===== src/rtl/mux_channel_sequencer.sv =====
// Channel register bank and select sequencer feeding the 4:1 channel multiplexer.
// Scans the enabled channels with a programmable dwell, free-running or single-stepped.
module mux_channel_sequencer #(
   parameter int unsigned WIDTH   = 8,
   parameter int unsigned DWELL_W = 8
) (
   input  logic               Clock,
   input  logic               Reset,
   input  logic               WrEn,
   input  logic [1:0]         WrAddr,
   input  logic [WIDTH-1:0]   WrData,
   input  logic               Run,
   input  logic               Step,
   input  logic [DWELL_W-1:0] Dwell,
   input  logic [3:0]         ChanMask,
   output logic [WIDTH-1:0]   A,
   output logic [WIDTH-1:0]   B,
   output logic [WIDTH-1:0]   C,
   output logic [WIDTH-1:0]   D,
   output logic [1:0]         Select,
   output logic               SelStrobe,
   output logic               Active
);

   typedef enum logic [0:0] {IDLE = 1'b0, SCAN = 1'b1} state_t;

   state_t             state, state_nxt;
   logic [DWELL_W-1:0] cnt, cnt_nxt;
   logic [1:0]         sel_nxt;
   logic               strobe_nxt;
   logic               active_nxt;
   logic               adv;

   // First enabled channel after s, wrapping back to s itself; s when nothing is enabled.
   function automatic logic [1:0] nxt_chan(input logic [1:0] s, input logic [3:0] m);
      logic [1:0] c1, c2, c3;
      c1 = s + 2'd1;
      c2 = s + 2'd2;
      c3 = s + 2'd3;
      if (m[c1])      return c1;
      else if (m[c2]) return c2;
      else if (m[c3]) return c3;
      else            return s;
   endfunction

   always_ff @(posedge Clock) begin
      if (Reset) state <= IDLE;
      else       state <= state_nxt;
   end

   always_comb begin
      state_nxt = state;
      case (state)
         IDLE:    if (Run)  state_nxt = SCAN;
         SCAN:    if (!Run) state_nxt = IDLE;
         default: state_nxt = IDLE;
      endcase
   end

   // Dwell counting and advance decisions; the Run transition always wins over an advance.
   always_comb begin
      adv     = 1'b0;
      cnt_nxt = cnt;
      case (state)
         IDLE: begin
            cnt_nxt = '0;
            if (!Run && Step) adv = 1'b1;
         end
         SCAN: begin
            if (!Run) begin
               cnt_nxt = '0;
            end else if (cnt >= Dwell) begin
               adv     = 1'b1;
               cnt_nxt = '0;
            end else begin
               cnt_nxt = cnt + DWELL_W'(1);
            end
         end
         default: cnt_nxt = '0;
      endcase
      sel_nxt    = adv ? nxt_chan(Select, ChanMask) : Select;
      strobe_nxt = (sel_nxt != Select);
      active_nxt = (state_nxt == SCAN);
   end

   always_ff @(posedge Clock) begin
      if (Reset) begin
         cnt       <= '0;
         Select    <= 2'd0;
         SelStrobe <= 1'b0;
         Active    <= 1'b0;
      end else begin
         cnt       <= cnt_nxt;
         Select    <= sel_nxt;
         SelStrobe <= strobe_nxt;
         Active    <= active_nxt;
      end
   end

   // Channel registers are written independently of the scan state.
   always_ff @(posedge Clock) begin
      if (Reset) begin
         A <= '0;
         B <= '0;
         C <= '0;
         D <= '0;
      end else if (WrEn) begin
         case (WrAddr)
            2'd0:    A <= WrData;
            2'd1:    B <= WrData;
            2'd2:    C <= WrData;
            default: D <= WrData;
         endcase
      end
   end

endmodule


===== config.mk =====
export PLATFORM = ihp-sg13g2
export DESIGN_NAME = mux_channel_sequencer
export DESIGN_NICKNAME = d
export VERILOG_FILES = /design/src/rtl/mux_channel_sequencer.sv
export SDC_FILE = /design/constraint.sdc
export NUM_CORES = 1
export LEC_CHECK = 0
export BUFFER_PORTS_ARGS = -buffer_cell sg13g2_buf_2
export CAP_MARGIN = 0
export CORE_MARGIN = 20
export CORE_UTILIZATION = 30
export CTS_BUF_LIST = sg13g2_buf_8
export CTS_CLUSTER_DIAMETER = 200
export DETAILED_ROUTE_END_ITERATION = 12
export GPL_ROUTABILITY_DRIVEN = 0
export HOLD_SLACK_MARGIN = 0.06
export PLACE_DENSITY_LB_ADDON = 0.25
export SLEW_MARGIN = 20
export SYNTH_ARGS = -nofsm -noshare
export SYNTH_HDL_FRONTEND = slang
export SYNTH_SLANG_ARGS = --single-unit

===== constraint.sdc =====
create_clock -name Clock -period 1.7 [get_ports Clock]
set_input_delay 0.085 -clock Clock [delete_from_list [all_inputs] [get_ports Clock]]
set_output_delay 0.085 -clock Clock [all_outputs]
set_load 0.01 [all_outputs]

==> results by group, run 1 <==
Critical path
  – Slowest stage delay, CP: 0.43 ns
  – CP endpoint kind: register
  – Critical path's most frequent cell: a221oi_1
  – Critical path arrival: 1.38 ns
  – Delay-heaviest family, CP: compound AO/OA/AOI/OAI gates
  – Critical path buffer and inverter count: 1
  – Required @ worst endpoint: 1.73 ns
  – Critical path's slowest cell: o21ai_1
  – Largest fanout on the critical path: 8
  – Worst path cell trace: inv_4 -> a221oi_1 -> a221oi_1 -> o21ai_1 -> a21oi_1
  – Critical path launch point type: register
  – Setup CP Type: reg -> reg

Timing
  – Setup TNS: 0 ns
  – Max-fanout violation count: 0
  – Max_slew headroom: 0.8208
  – Achievable Freq: 741.3 MHz
  – Unrepaired setup endpoints after global routing: no
  – Ratio of final minimum period to clock period: 0.7935
  – Final Skew: 0.001855 ns
  – Final setup vio count: 0
  – PnR worst setup slack: 0.3511 ns
  – Fin. max-slew vios: 0
  – Worst Tran Pin Value: 0.4494 ns
  – Hold Vio Cnt, Final: 0
  – Min cycle time layout: 1.349 ns

Synthesis
  – Synthesized area per cell: 15.54 um2
  – Cells after Synth: 260
  – Synthesis warning total: 1
  – Mapped Area: 4041 um2
  – Netlist cell types: 31
  – Sequential fraction of the synthesis area: 0.5335
  – Yosys reg bits: 44

Clock tree
  – Worst skew pair latency: 0.17 ns
  – Sink Count: 44
  – CTS tree: built
  – Cts bufs inserted: 9
  – Post-cts sizing count: 0
  – Root Driver: buf_8
  – CTS HTree Levels: 3
  – Max clock buf depth: 2
  – Clk pin slew, worst setup/hold paths: 0.03 ns

Routing
  – Vias per std cell: 5.056
  – ANT nets after route: 0
  – Pre-Repair DR Iteration Count: 3
  – Drt wl/cell: 23.11 um
  – DR WL Metal3: 4.168 mm
  – Iteration-0 DRC Markers: 68
  – Metal2 Wirelength: 4.462 mm
  – DRC: 0
  – Vias: 1,891
  – Routed wl Metal4: 11 um
  – Total wire length: 8.642 mm

Placement
  – Port Buffer Count: 62
  – Hpwl dp: 6.783 mm
  – Dpl ws: 0.3560 ns

Floorplan
  – DIE AREA: 24,350 um2
  – Initial Util: 0.3186
  – FP Rows: 29
  – I/O pin count: 63
  – Tap cells: 0
  – Die width: 156.1 um
  – Die height: 156.1 um
  – Core footprint: 12,680 um2

Power and ir drop
  – Psw: 381.1 uW
  – Comb pwr share: 0.069
  – Cell internal pwr: 1.902 mW
  – Worst IR Drop VDD: 12.48 mV
  – Sw Share: 0.1669
  – Power Density: 447.2 nW/um2
  – Sequential share of power: 0.636
  – Static Leakage: 486.3 nW
  – Clk pwr share: 0.295

Cells and area
  – Most frequent cells in the layout: nand2_1 (77), buf_2 (62), dfrbpq_1 (44), tiehi (44), a21oi_1 (42)
  – Final core occ: 0.4026
  – Diodes inserted: 0
  – Layout net count: 399
  – Commonest non-fill, non-tap cell in the layout: nand2_1
  – Area Growth Syn to Fin: 26.36%
  – Share of layout cells above drive strength 1: 0.2086

Global route
  – Largest net degree at the start of global routing: 9
  – Number of global-route vias before repair: 2,115
  – All-Layer GR Usage: 0.05011
  – Total grt overflow: 0
  – Initial antenna violation count: 0
  – First-pass GRT wire length: 13.56 mm

Job
  – Max Cap Viol: 0

Hold path
  – HP Class: in -> reg

Status
  – Outcome: finished clean
[worst paths after layout]
check | from | to | slack (ns) | depth (start not counted)
max | cnt[1] | cnt[1] | 0.35 | 5
min | Run | Active | 0.08 | 2
max reg2reg | cnt[1] | cnt[1] | 0.35 | 5
min reg2reg | B[5] | B[5] | 0.30 | 2
[repair_timing]
item	CTS	global route
setup buffers	0	0
hold buffers	1	0
endpoints found under the hold margin	1	0
[worst reg2reg max path: stages (launching register included)]
cell      delay, ns
dfrbpq_1       0.24
inv_4          0.04
a221oi_1       0.14
a221oi_1       0.21
o21ai_1        0.43
a21oi_1        0.15
[power by group through the flow]
stage | sequential [mW] | clock (mW) | combinational (mW)
2_1_floorplan | 1.47 | 0 | 0.0809
3_3_place_gp | 1.47 | 0 | 0.156
3_5_place_dp | 1.47 | 0 | 0.157
4_1_cts | 1.45 | 0.701 | 0.158
5_1_grt | 1.45 | 0.744 | 0.178
6_report | 1.45 | 0.674 | 0.157
[metal layers]
metal,vias up,track usage,share of wire
Metal1,1083,-,-
Metal2,806,0.1154,0.52
Metal3,2,0.08795,0.48
Metal4,0,0,0.0013
Metal5,-,0,0
[area by class of cell]
type                            count  area [um2]
Clock inverter                      4       21.77
Fill cell                         841        7575
Tie cell                           44       319.3
Timing Repair Buffer               70       629.6
Clock buffer                        9       212.3
Multi-Input combinational cell    194        1711
Inverter                            9       56.25
Sequential cell                    44        2156
[per-stage QoR]
step	cell area [um2]	instances	hold slack, ns	total power, mW
final	5106	374	0.08248	2.283
after global routing	5106	374	0.07109	2.376
after CTS	5106	374	0.06778	2.313
after detailed placement	4855	360	0.2393	1.623
after global placement	4855	360	0.2389	1.622
after floorplan	4353	303	0.1751	1.550
[cell families after synthesis]
family / after synthesis / synth area share
flip-flops: 44 / 0.5335
buffers and inverters: 21 / 0.04131
XOR/XNOR: 2 / 0.007185
AND/OR/NAND/NOR: 131 / 0.2676
AO/OA/AOI/OAI: 60 / 0.1441
other: 1 / 0.001796
multiplexers: 1 / 0.004490
[Yosys cell counts]
cell / n / area, um2
a21o_1: 3 / 38.10
a21oi_1: 42 / 381.0
a221oi_1: 4 / 58.06
a22oi_1: 3 / 32.55
and2_1: 2 / 18.14
and3_1: 1 / 12.70
buf_1: 8 / 58.06
buf_2: 1 / 9.072
buf_4: 3 / 43.55
dfrbpq_1: 44 / 2156
inv_1: 7 / 38.10
inv_2: 1 / 7.258
inv_4: 1 / 10.89
mux2_1: 1 / 18.14
nand2_1: 77 / 558.8
nand2b_1: 11 / 99.79
nand3_1: 10 / 90.72
nand3b_1: 1 / 12.70
nand4_1: 2 / 21.77
nor2_1: 5 / 36.29
nor2b_1: 10 / 90.72
nor2b_2: 2 / 25.40
nor3_2: 1 / 16.33
o21ai_1: 8 / 72.58
or2_1: 5 / 45.36
or2_2: 1 / 10.89
or3_1: 2 / 25.40
or4_2: 1 / 16.33
tiehi: 1 / 7.258
xnor2_1: 1 / 14.52
xor2_1: 1 / 14.52
[registers in the layout, indices dropped and copies added, names as in the netlist]
register,flops
Active,1
D,8
cnt,8
B,8
SelStrobe,1
Select,2
A,8
C,8
Note: power is estimated with default switching activity, not from simulation.
==> inputs of run 2 (changes only) <==
--- a/config.mk
+++ b/config.mk
@@ -5,6 +5,7 @@
 export SDC_FILE = /design/constraint.sdc
 export NUM_CORES = 1
 export LEC_CHECK = 0
+export ABC_AREA = 1
 export BUFFER_PORTS_ARGS = -buffer_cell sg13g2_buf_2
 export CAP_MARGIN = 0
 export CORE_MARGIN = 20
==> constraint.sdc (replaced) <==
create_clock -name Clock -period 1.3 [get_ports Clock]
set_input_delay 0.065 -clock Clock [delete_from_list [all_inputs] [get_ports Clock]]
set_output_delay 0.065 -clock Clock [all_outputs]
set_load 0.01 [all_outputs]
==> run 2 against run 1 <==
  * Via count down 4.8%
  * First-iteration DRC count is 21% higher
  * Combinational power grew 66%
  * Sequential power up 33%
  * Total power grew 34%
  * Critical endpoint is now cnt[4]
  * Largest cell class unchanged
  * Highest routed layer unchanged
==> results by group, run 2 <==
Timing
  – Setup TNS: 0 ns
  – Hold Vio Cnt, Final: 0
  – Fin. max-slew vios: 0
  – Min cycle time layout: 1.125 ns
  – Worst Tran Pin Value: 0.1931 ns
  – Ratio of final minimum period to clock period: 0.8656
  – Achievable Freq: 888.7 MHz
  – Final Skew: 0.001298 ns
  – Final setup vio count: 0
  – Max_slew headroom: 0.9230
  – Max-fanout violation count: 0
  – Unrepaired setup endpoints after global routing: no

Clock tree
  – Root Driver: buf_8
  – Worst skew pair latency: 0.17 ns
  – CTS tree: built
  – Cts bufs inserted: 9
  – CTS HTree Levels: 3
  – Max clock buf depth: 2
  – Clk pin slew, worst setup/hold paths: 0.03 ns
  – Sink Count: 44

Cells and area
  – FF/Latch Area: 2156 um2
  – Layout net count: 402
  – Most frequent cells in the layout: buf_2 (63), inv_1 (48), dfrbpq_1 (44), tiehi (44), o21ai_1 (38)
  – Area Growth Syn to Fin: 29.23%
  – Share of layout cells above drive strength 1: 0.2387
  – Diodes inserted: 0
  – Commonest non-fill, non-tap cell in the layout: buf_2
  – Fill count: 798
  – Multi-input combinational cell area: 1390 um2

Critical path
  – Critical path launch point type: register
  – Critical path buffer and inverter count: 1
  – Setup CP Type: reg -> reg
  – Required @ worst endpoint: 1.33 ns
  – Worst path cell trace: xor2_1 -> nor2b_2 -> nand2_2 -> nand2_2 -> nand2_2 -> nand2_2 -> nand2_2 -> nand2_2 -> nand2_1 -> nand3_1 -> buf_1 -> nor3_1
  – Critical path arrival: 1.15 ns
  – Slowest stage delay, CP: 0.21 ns
  – Delay-heaviest family, CP: simple AND/OR/NAND/NOR gates
  – CP endpoint kind: register
  – Largest fanout on the critical path: 8
  – Critical path's most frequent cell: nand2_2
  – Critical path's slowest cell: dfrbpq_1
  – R2R setup slack: 0.17 ns

Power and ir drop
  – Sw Share: 0.1697
  – Psw: 518.1 uW
  – Static Leakage: 484.6 nW
  – Sequential share of power: 0.631
  – Tot Pwr: 3.053 mW
  – Cell internal pwr: 2.535 mW
  – Clk pwr share: 0.284
  – Worst IR Drop VDD: 3.903 mV
  – Power Density: 602.3 nW/um2
  – Comb pwr share: 0.085

Synthesis
  – Synth area leader: dfrbpq_1
  – Netlist cell types: 26
  – Synthesis warning total: 1
  – Most used DFF post-synth: dfrbpq_1
  – Cells after Synth: 254
  – Mapped Area: 3923 um2
  – Synth cell count leaders: dfrbpq_1 (44), inv_1 (44), o21ai_1 (38)
  – Sequential fraction of the synthesis area: 0.5495
  – Largest family of logic cells by synthesized area: compound AO/OA/AOI/OAI gates
  – Xor and xnor area share after synthesis: 0.01480
  – Simple-gate share of the synthesized area: 0.1554
  – Yosys reg bits: 44
  – Top cell type's share of synthesized area: 0.5495
  – Largest cells by area after synthesis: dfrbpq_1 (55%), o21ai_1 (8.8%), a21oi_1 (8.3%)
  – Post-synthesis compound-gate area fraction: 0.1841
  – Mux cell area share after synthesis: 0
  – Synthesized area per cell: 15.44 um2

Global route
  – Largest net degree at the start of global routing: 9
  – All-Layer GR Usage: 0.04331
  – Total grt overflow: 0
  – First-pass GRT wire length: 11.52 mm
  – Number of global-route vias before repair: 1,893
  – Initial antenna violation count: 0

Floorplan
  – Die height: 154.4 um
  – Initial Util: 0.3146
  – Core footprint: 12,470 um2
  – DIE AREA: 23,820 um2
  – FP Rows: 29
  – I/O pin count: 63
  – Tap cells: 0
  – Die width: 154.4 um

Job
  – Max Cap Viol: 0

Routing
  – DRC: 0
  – Metal2 Wirelength: 3.628 mm
  – Pre-Repair DR Iteration Count: 4
  – Total wire length: 7.289 mm
  – Vias: 1,801
  – Routed wl Metal4: 69 um
  – DR WL Metal3: 3.591 mm
  – Vias per std cell: 4.777
  – ANT nets after route: 0
  – Iteration-0 DRC Markers: 82
  – Drt wl/cell: 19.33 um

Status
  – Outcome: finished clean

Placement
  – Hpwl dp: 5.998 mm
  – Port Buffer Count: 62

Hold path
  – HP Class: in -> reg
run 2: cell types whose count changed after synthesis, sizes merged, moves of 6 or more:
cell | before | now
nand2 | 77 | 21
inv | 9 | 46
o21ai | 8 | 38
nor2 | 5 | 20
nor2b | 12 | 5
or2 | 6 | 0
run 2: metrics by stage:
step / area (um2) / cells / utilization / setup slack, ns / hold WS, ns
6_report: 5069 / 377 / 0.4065 / 0.1748 / 0.09674
3_5_place_dp: 4803 / 362 / 0.3851 / 0.1671 / 0.2123
4_1_cts: 5069 / 377 / 0.4065 / 0.1514 / 0.08845
3_3_place_gp: 4803 / 362 / 0.3851 / 0.1864 / 0.2132
2_1_floorplan: 4235 / 297 / - / 0.2520 / 0.1209
5_1_grt: 5069 / 377 / 0.4065 / 0.02681 / 0.09175
run 2: timing repair:
action	CTS	global route
setup buffers	0	0
hold endpoints to repair	3	0
resized for setup	0	0
hold buffers	2	0
run 2: power groups by stage:
| stage | Combinational, mW | Clock, mW | Sequential (mW) |
|---|---|---|---|
| finish | 0.260 | 0.867 | 1.93 |
| CTS | 0.265 | 0.904 | 1.93 |
| detailed placement | 0.261 | 0 | 1.94 |
| global placement | 0.257 | 0 | 1.94 |
| floorplan | 0.144 | 0 | 1.95 |
| global route | 0.297 | 0.955 | 1.93 |
run 2: layer usage:
| layer | GRT usage | share of wire | vias to the layer above |
|---|---|---|---|
| Metal1 | - | - | 1052 |
| Metal2 | 0.09894 | 0.50 | 729 |
| Metal3 | 0.07665 | 0.49 | 20 |
| Metal4 | 0 | 0.0095 | 0 |
| Metal5 | 0 | 0 | - |
run 2: worst paths after layout:
kind,to,cells after the start,startpoint
worst max-delay path,cnt[4],12,cnt[2]
worst min-delay path,B[2],3,WrData[2]
worst max register to register,cnt[4],12,cnt[2]
worst min register to register,A[3],2,A[3]
run 2: logic make-up (layout without fill, tap and decap cells):
group | after synthesis | in the layout
AO/OA/AOI/OAI | 78 | 78
AND/OR/NAND/NOR | 68 | 68
buffers and inverters | 59 | 139
flip-flops | 44 | 44
XOR/XNOR | 4 | 4
other | 1 | 44
run 2: area by class of cell:
cell class | instances | share of cell area
Timing Repair Buffer | 80 | 0.1407
Clock inverter | 4 | 0.004295
Tie cell | 44 | 0.06299
Inverter | 46 | 0.05082
Clock buffer | 9 | 0.04188
Multi-Input combinational cell | 150 | 0.2742
Sequential cell | 44 | 0.4252
run 2: worst register-to-register path, stage delays in order (launching register included):
cell	delay, ns
dfrbpq_1	0.21
xor2_1	0.14
nor2b_2	0.05
nand2_2	0.04
nand2_2	0.04
nand2_2	0.03
nand2_2	0.05
nand2_2	0.03
nand2_2	0.05
nand2_1	0.04
nand3_1	0.06
buf_1	0.14
nor3_1	0.11
==> inputs of run 3 (changes only) <==
--- a/config.mk
+++ b/config.mk
@@ -14,7 +14,7 @@
 export CTS_CLUSTER_DIAMETER = 200
 export DETAILED_ROUTE_END_ITERATION = 12
 export GPL_ROUTABILITY_DRIVEN = 0
-export HOLD_SLACK_MARGIN = 0.06
+export HOLD_SLACK_MARGIN = 0.15
 export PLACE_DENSITY_LB_ADDON = 0.25
 export SLEW_MARGIN = 20
 export SYNTH_ARGS = -nofsm -noshare
==> run 3 against run 2 <==
  * Clock power down 0.5%
  * Critical path depth did not move
  * Largest power group unchanged
  * Flip-flop and latch count unchanged
  * Final area is 2.6% higher
  * Die area did not move
  * Wire length grew 0.93%
  * Cell count rose by 2.1%
  * Largest cell class unchanged
  * Worst hold slack improved by 0.14 ns
  * Count of clock-buffer cells in the layout stayed put
==> results by group, run 3 (same netlist as run 2, synthesis figures left out) <==
Status
  – Outcome: finished clean

Timing
  – Final setup vio count: 0
  – Unrepaired setup endpoints after global routing: no
  – Ratio of final minimum period to clock period: 0.8662
  – Hold Vio Cnt, Final: 0
  – Final Skew: 0.001791 ns
  – Setup TNS: 0 ns
  – Max-fanout violation count: 0
  – Worst Tran Pin Value: 0.1931 ns
  – Max_slew headroom: 0.9230
  – Min cycle time layout: 1.126 ns
  – Achievable Freq: 888.1 MHz
  – Fin. max-slew vios: 0

Critical path
  – Delay-heaviest family, CP: simple AND/OR/NAND/NOR gates
  – Worst path cell trace: xor2_1 -> nor2b_2 -> nand2_2 -> nand2_2 -> nand2_2 -> nand2_2 -> nand2_2 -> nand2_2 -> nand2_1 -> nand3_1 -> buf_1 -> nor3_1
  – Critical path's slowest cell: dfrbpq_1
  – Critical path buffer and inverter count: 1
  – Critical path launch point type: register
  – Critical path's most frequent cell: nand2_2
  – Setup CP Type: reg -> reg
  – CP endpoint kind: register
  – Critical path arrival: 1.16 ns
  – Required @ worst endpoint: 1.33 ns
  – Largest fanout on the critical path: 8
  – Slowest stage delay, CP: 0.21 ns

Cells and area
  – Area Growth Syn to Fin: 32.56%
  – Most frequent cells in the layout: buf_2 (63), inv_1 (48), dfrbpq_1 (44), tiehi (44), o21ai_1 (38)
  – Fin area: 5200 um2
  – Final Non-Filler Cells: 385
  – Commonest non-fill, non-tap cell in the layout: buf_2
  – Share of layout cells above drive strength 1: 0.2338
  – Diodes inserted: 0
  – Layout net count: 410

Power and ir drop
  – Worst IR Drop VDD: 3.883 mV
  – Power Density: 589.4 nW/um2
  – Tot Pwr: 3.065 mW
  – Cell internal pwr: 2.548 mW
  – Psw: 516.9 uW
  – Sequential share of power: 0.629
  – Clk pwr share: 0.282
  – Comb pwr share: 0.090
  – Sw Share: 0.1686
  – Static Leakage: 477.1 nW

Global route
  – First-pass GRT wire length: 11.62 mm
  – Total grt overflow: 0
  – Largest net degree at the start of global routing: 9
  – Initial antenna violation count: 0
  – Number of global-route vias before repair: 1,931
  – All-Layer GR Usage: 0.04356

Routing
  – Vias: 1,835
  – Vias per std cell: 4.766
  – DRC: 0
  – Drt wl/cell: 19.11 um
  – Pre-Repair DR Iteration Count: 4
  – Total wire length: 7.357 mm
  – Iteration-0 DRC Markers: 91
  – ANT nets after route: 0

Floorplan
  – DIE AREA: 23,820 um2
  – Tap cells: 0
  – FP Rows: 29
  – Core footprint: 12,470 um2
  – Initial Util: 0.3146
  – Die width: 154.4 um
  – I/O pin count: 63
  – Die height: 154.4 um

Clock tree
  – CTS tree: built
  – Max clock buf depth: 2
  – Clk pin slew, worst setup/hold paths: 0.03 ns
  – Post-CTS Setup Bufs: 0
  – Cts bufs inserted: 9
  – Sink Count: 44
  – Root Driver: buf_8
  – Worst skew pair latency: 0.17 ns
  – CTS HTree Levels: 3

Placement
  – Hpwl dp: 5.998 mm
  – Placed inst area: 4803 um2
  – Placed Cells: 362
  – Port Buffer Count: 62

Hold path
  – HP Class: in -> reg

Job
  – Max Cap Viol: 0
## run 3: cell count changes in the layout (fill, tap and decap cells not counted), sizes merged
cell         previous run  this run
dlygate4sd3             2        10
## run 3: power groups by stage
stage               combinational (mW)  clock, mW  sequential, mW
floorplan                        0.144          0            1.95
global placement                 0.257          0            1.94
detailed placement               0.261          0            1.94
CTS                              0.280      0.904            1.93
global route                     0.312      0.952            1.93
finish                           0.275      0.863            1.93
## run 3: area by class of cell
class                           count  area [um2]
Fill cell                         798        7270
Timing Repair Buffer               88       843.7
Tie cell                           44       319.3
Inverter                           46       257.6
Clock buffer                        9       212.3
Multi-Input combinational cell    150        1390
Sequential cell                    44        2156
Clock inverter                      4       21.77
## run 3: metrics by stage
stage               worst slack [ns]  hold slack, ns    util
global placement              0.1864          0.2132  0.3851
global route                 0.02681          0.2457  0.4170
floorplan                     0.2520          0.1209       -
detailed placement            0.1671          0.2123  0.3851
finish                        0.1739          0.2392  0.4170
CTS                           0.1514          0.2291  0.4170
## run 3: final timing paths
| path | endpoint | depth (start not counted) | slack, ns | startpoint |
|---|---|---|---|---|
| worst max-delay path | cnt[4] | 12 | 0.17 | cnt[2] |
| worst min-delay path | D[0] | 4 | 0.24 | WrAddr[1] |
| worst max register to register | cnt[4] | 12 | 0.17 | cnt[2] |
| worst min register to register | A[3] | 2 | 0.28 | A[3] |
## run 3: layer usage
layer	GRT usage	routed length (um)	vias up	part of all wire
Metal1	-	-	1068	-
Metal2	0.1005	3697	747	0.50
Metal3	0.07636	3590	20	0.49
Metal4	0	69	0	0.0094
Metal5	0	0	-	0
## run 3: what timing repair did
| action | CTS | global route |
|---|---|---|
| gates resized for setup | 0 | 0 |
| setup endpoints to repair | 0 | 0 |
| hold buffers | 10 | 0 |
| endpoints found under the hold margin | 35 | 0 |
## run 3: worst register-to-register path, stage delays in order, from the launching register on
cell and delay, ns:
dfrbpq_1 0.21, xor2_1 0.14, nor2b_2 0.05, nand2_2 0.04, nand2_2 0.04, nand2_2 0.03
nand2_2 0.05, nand2_2 0.03, nand2_2 0.05, nand2_1 0.04, nand3_1 0.06, buf_1 0.14
nor3_1 0.11
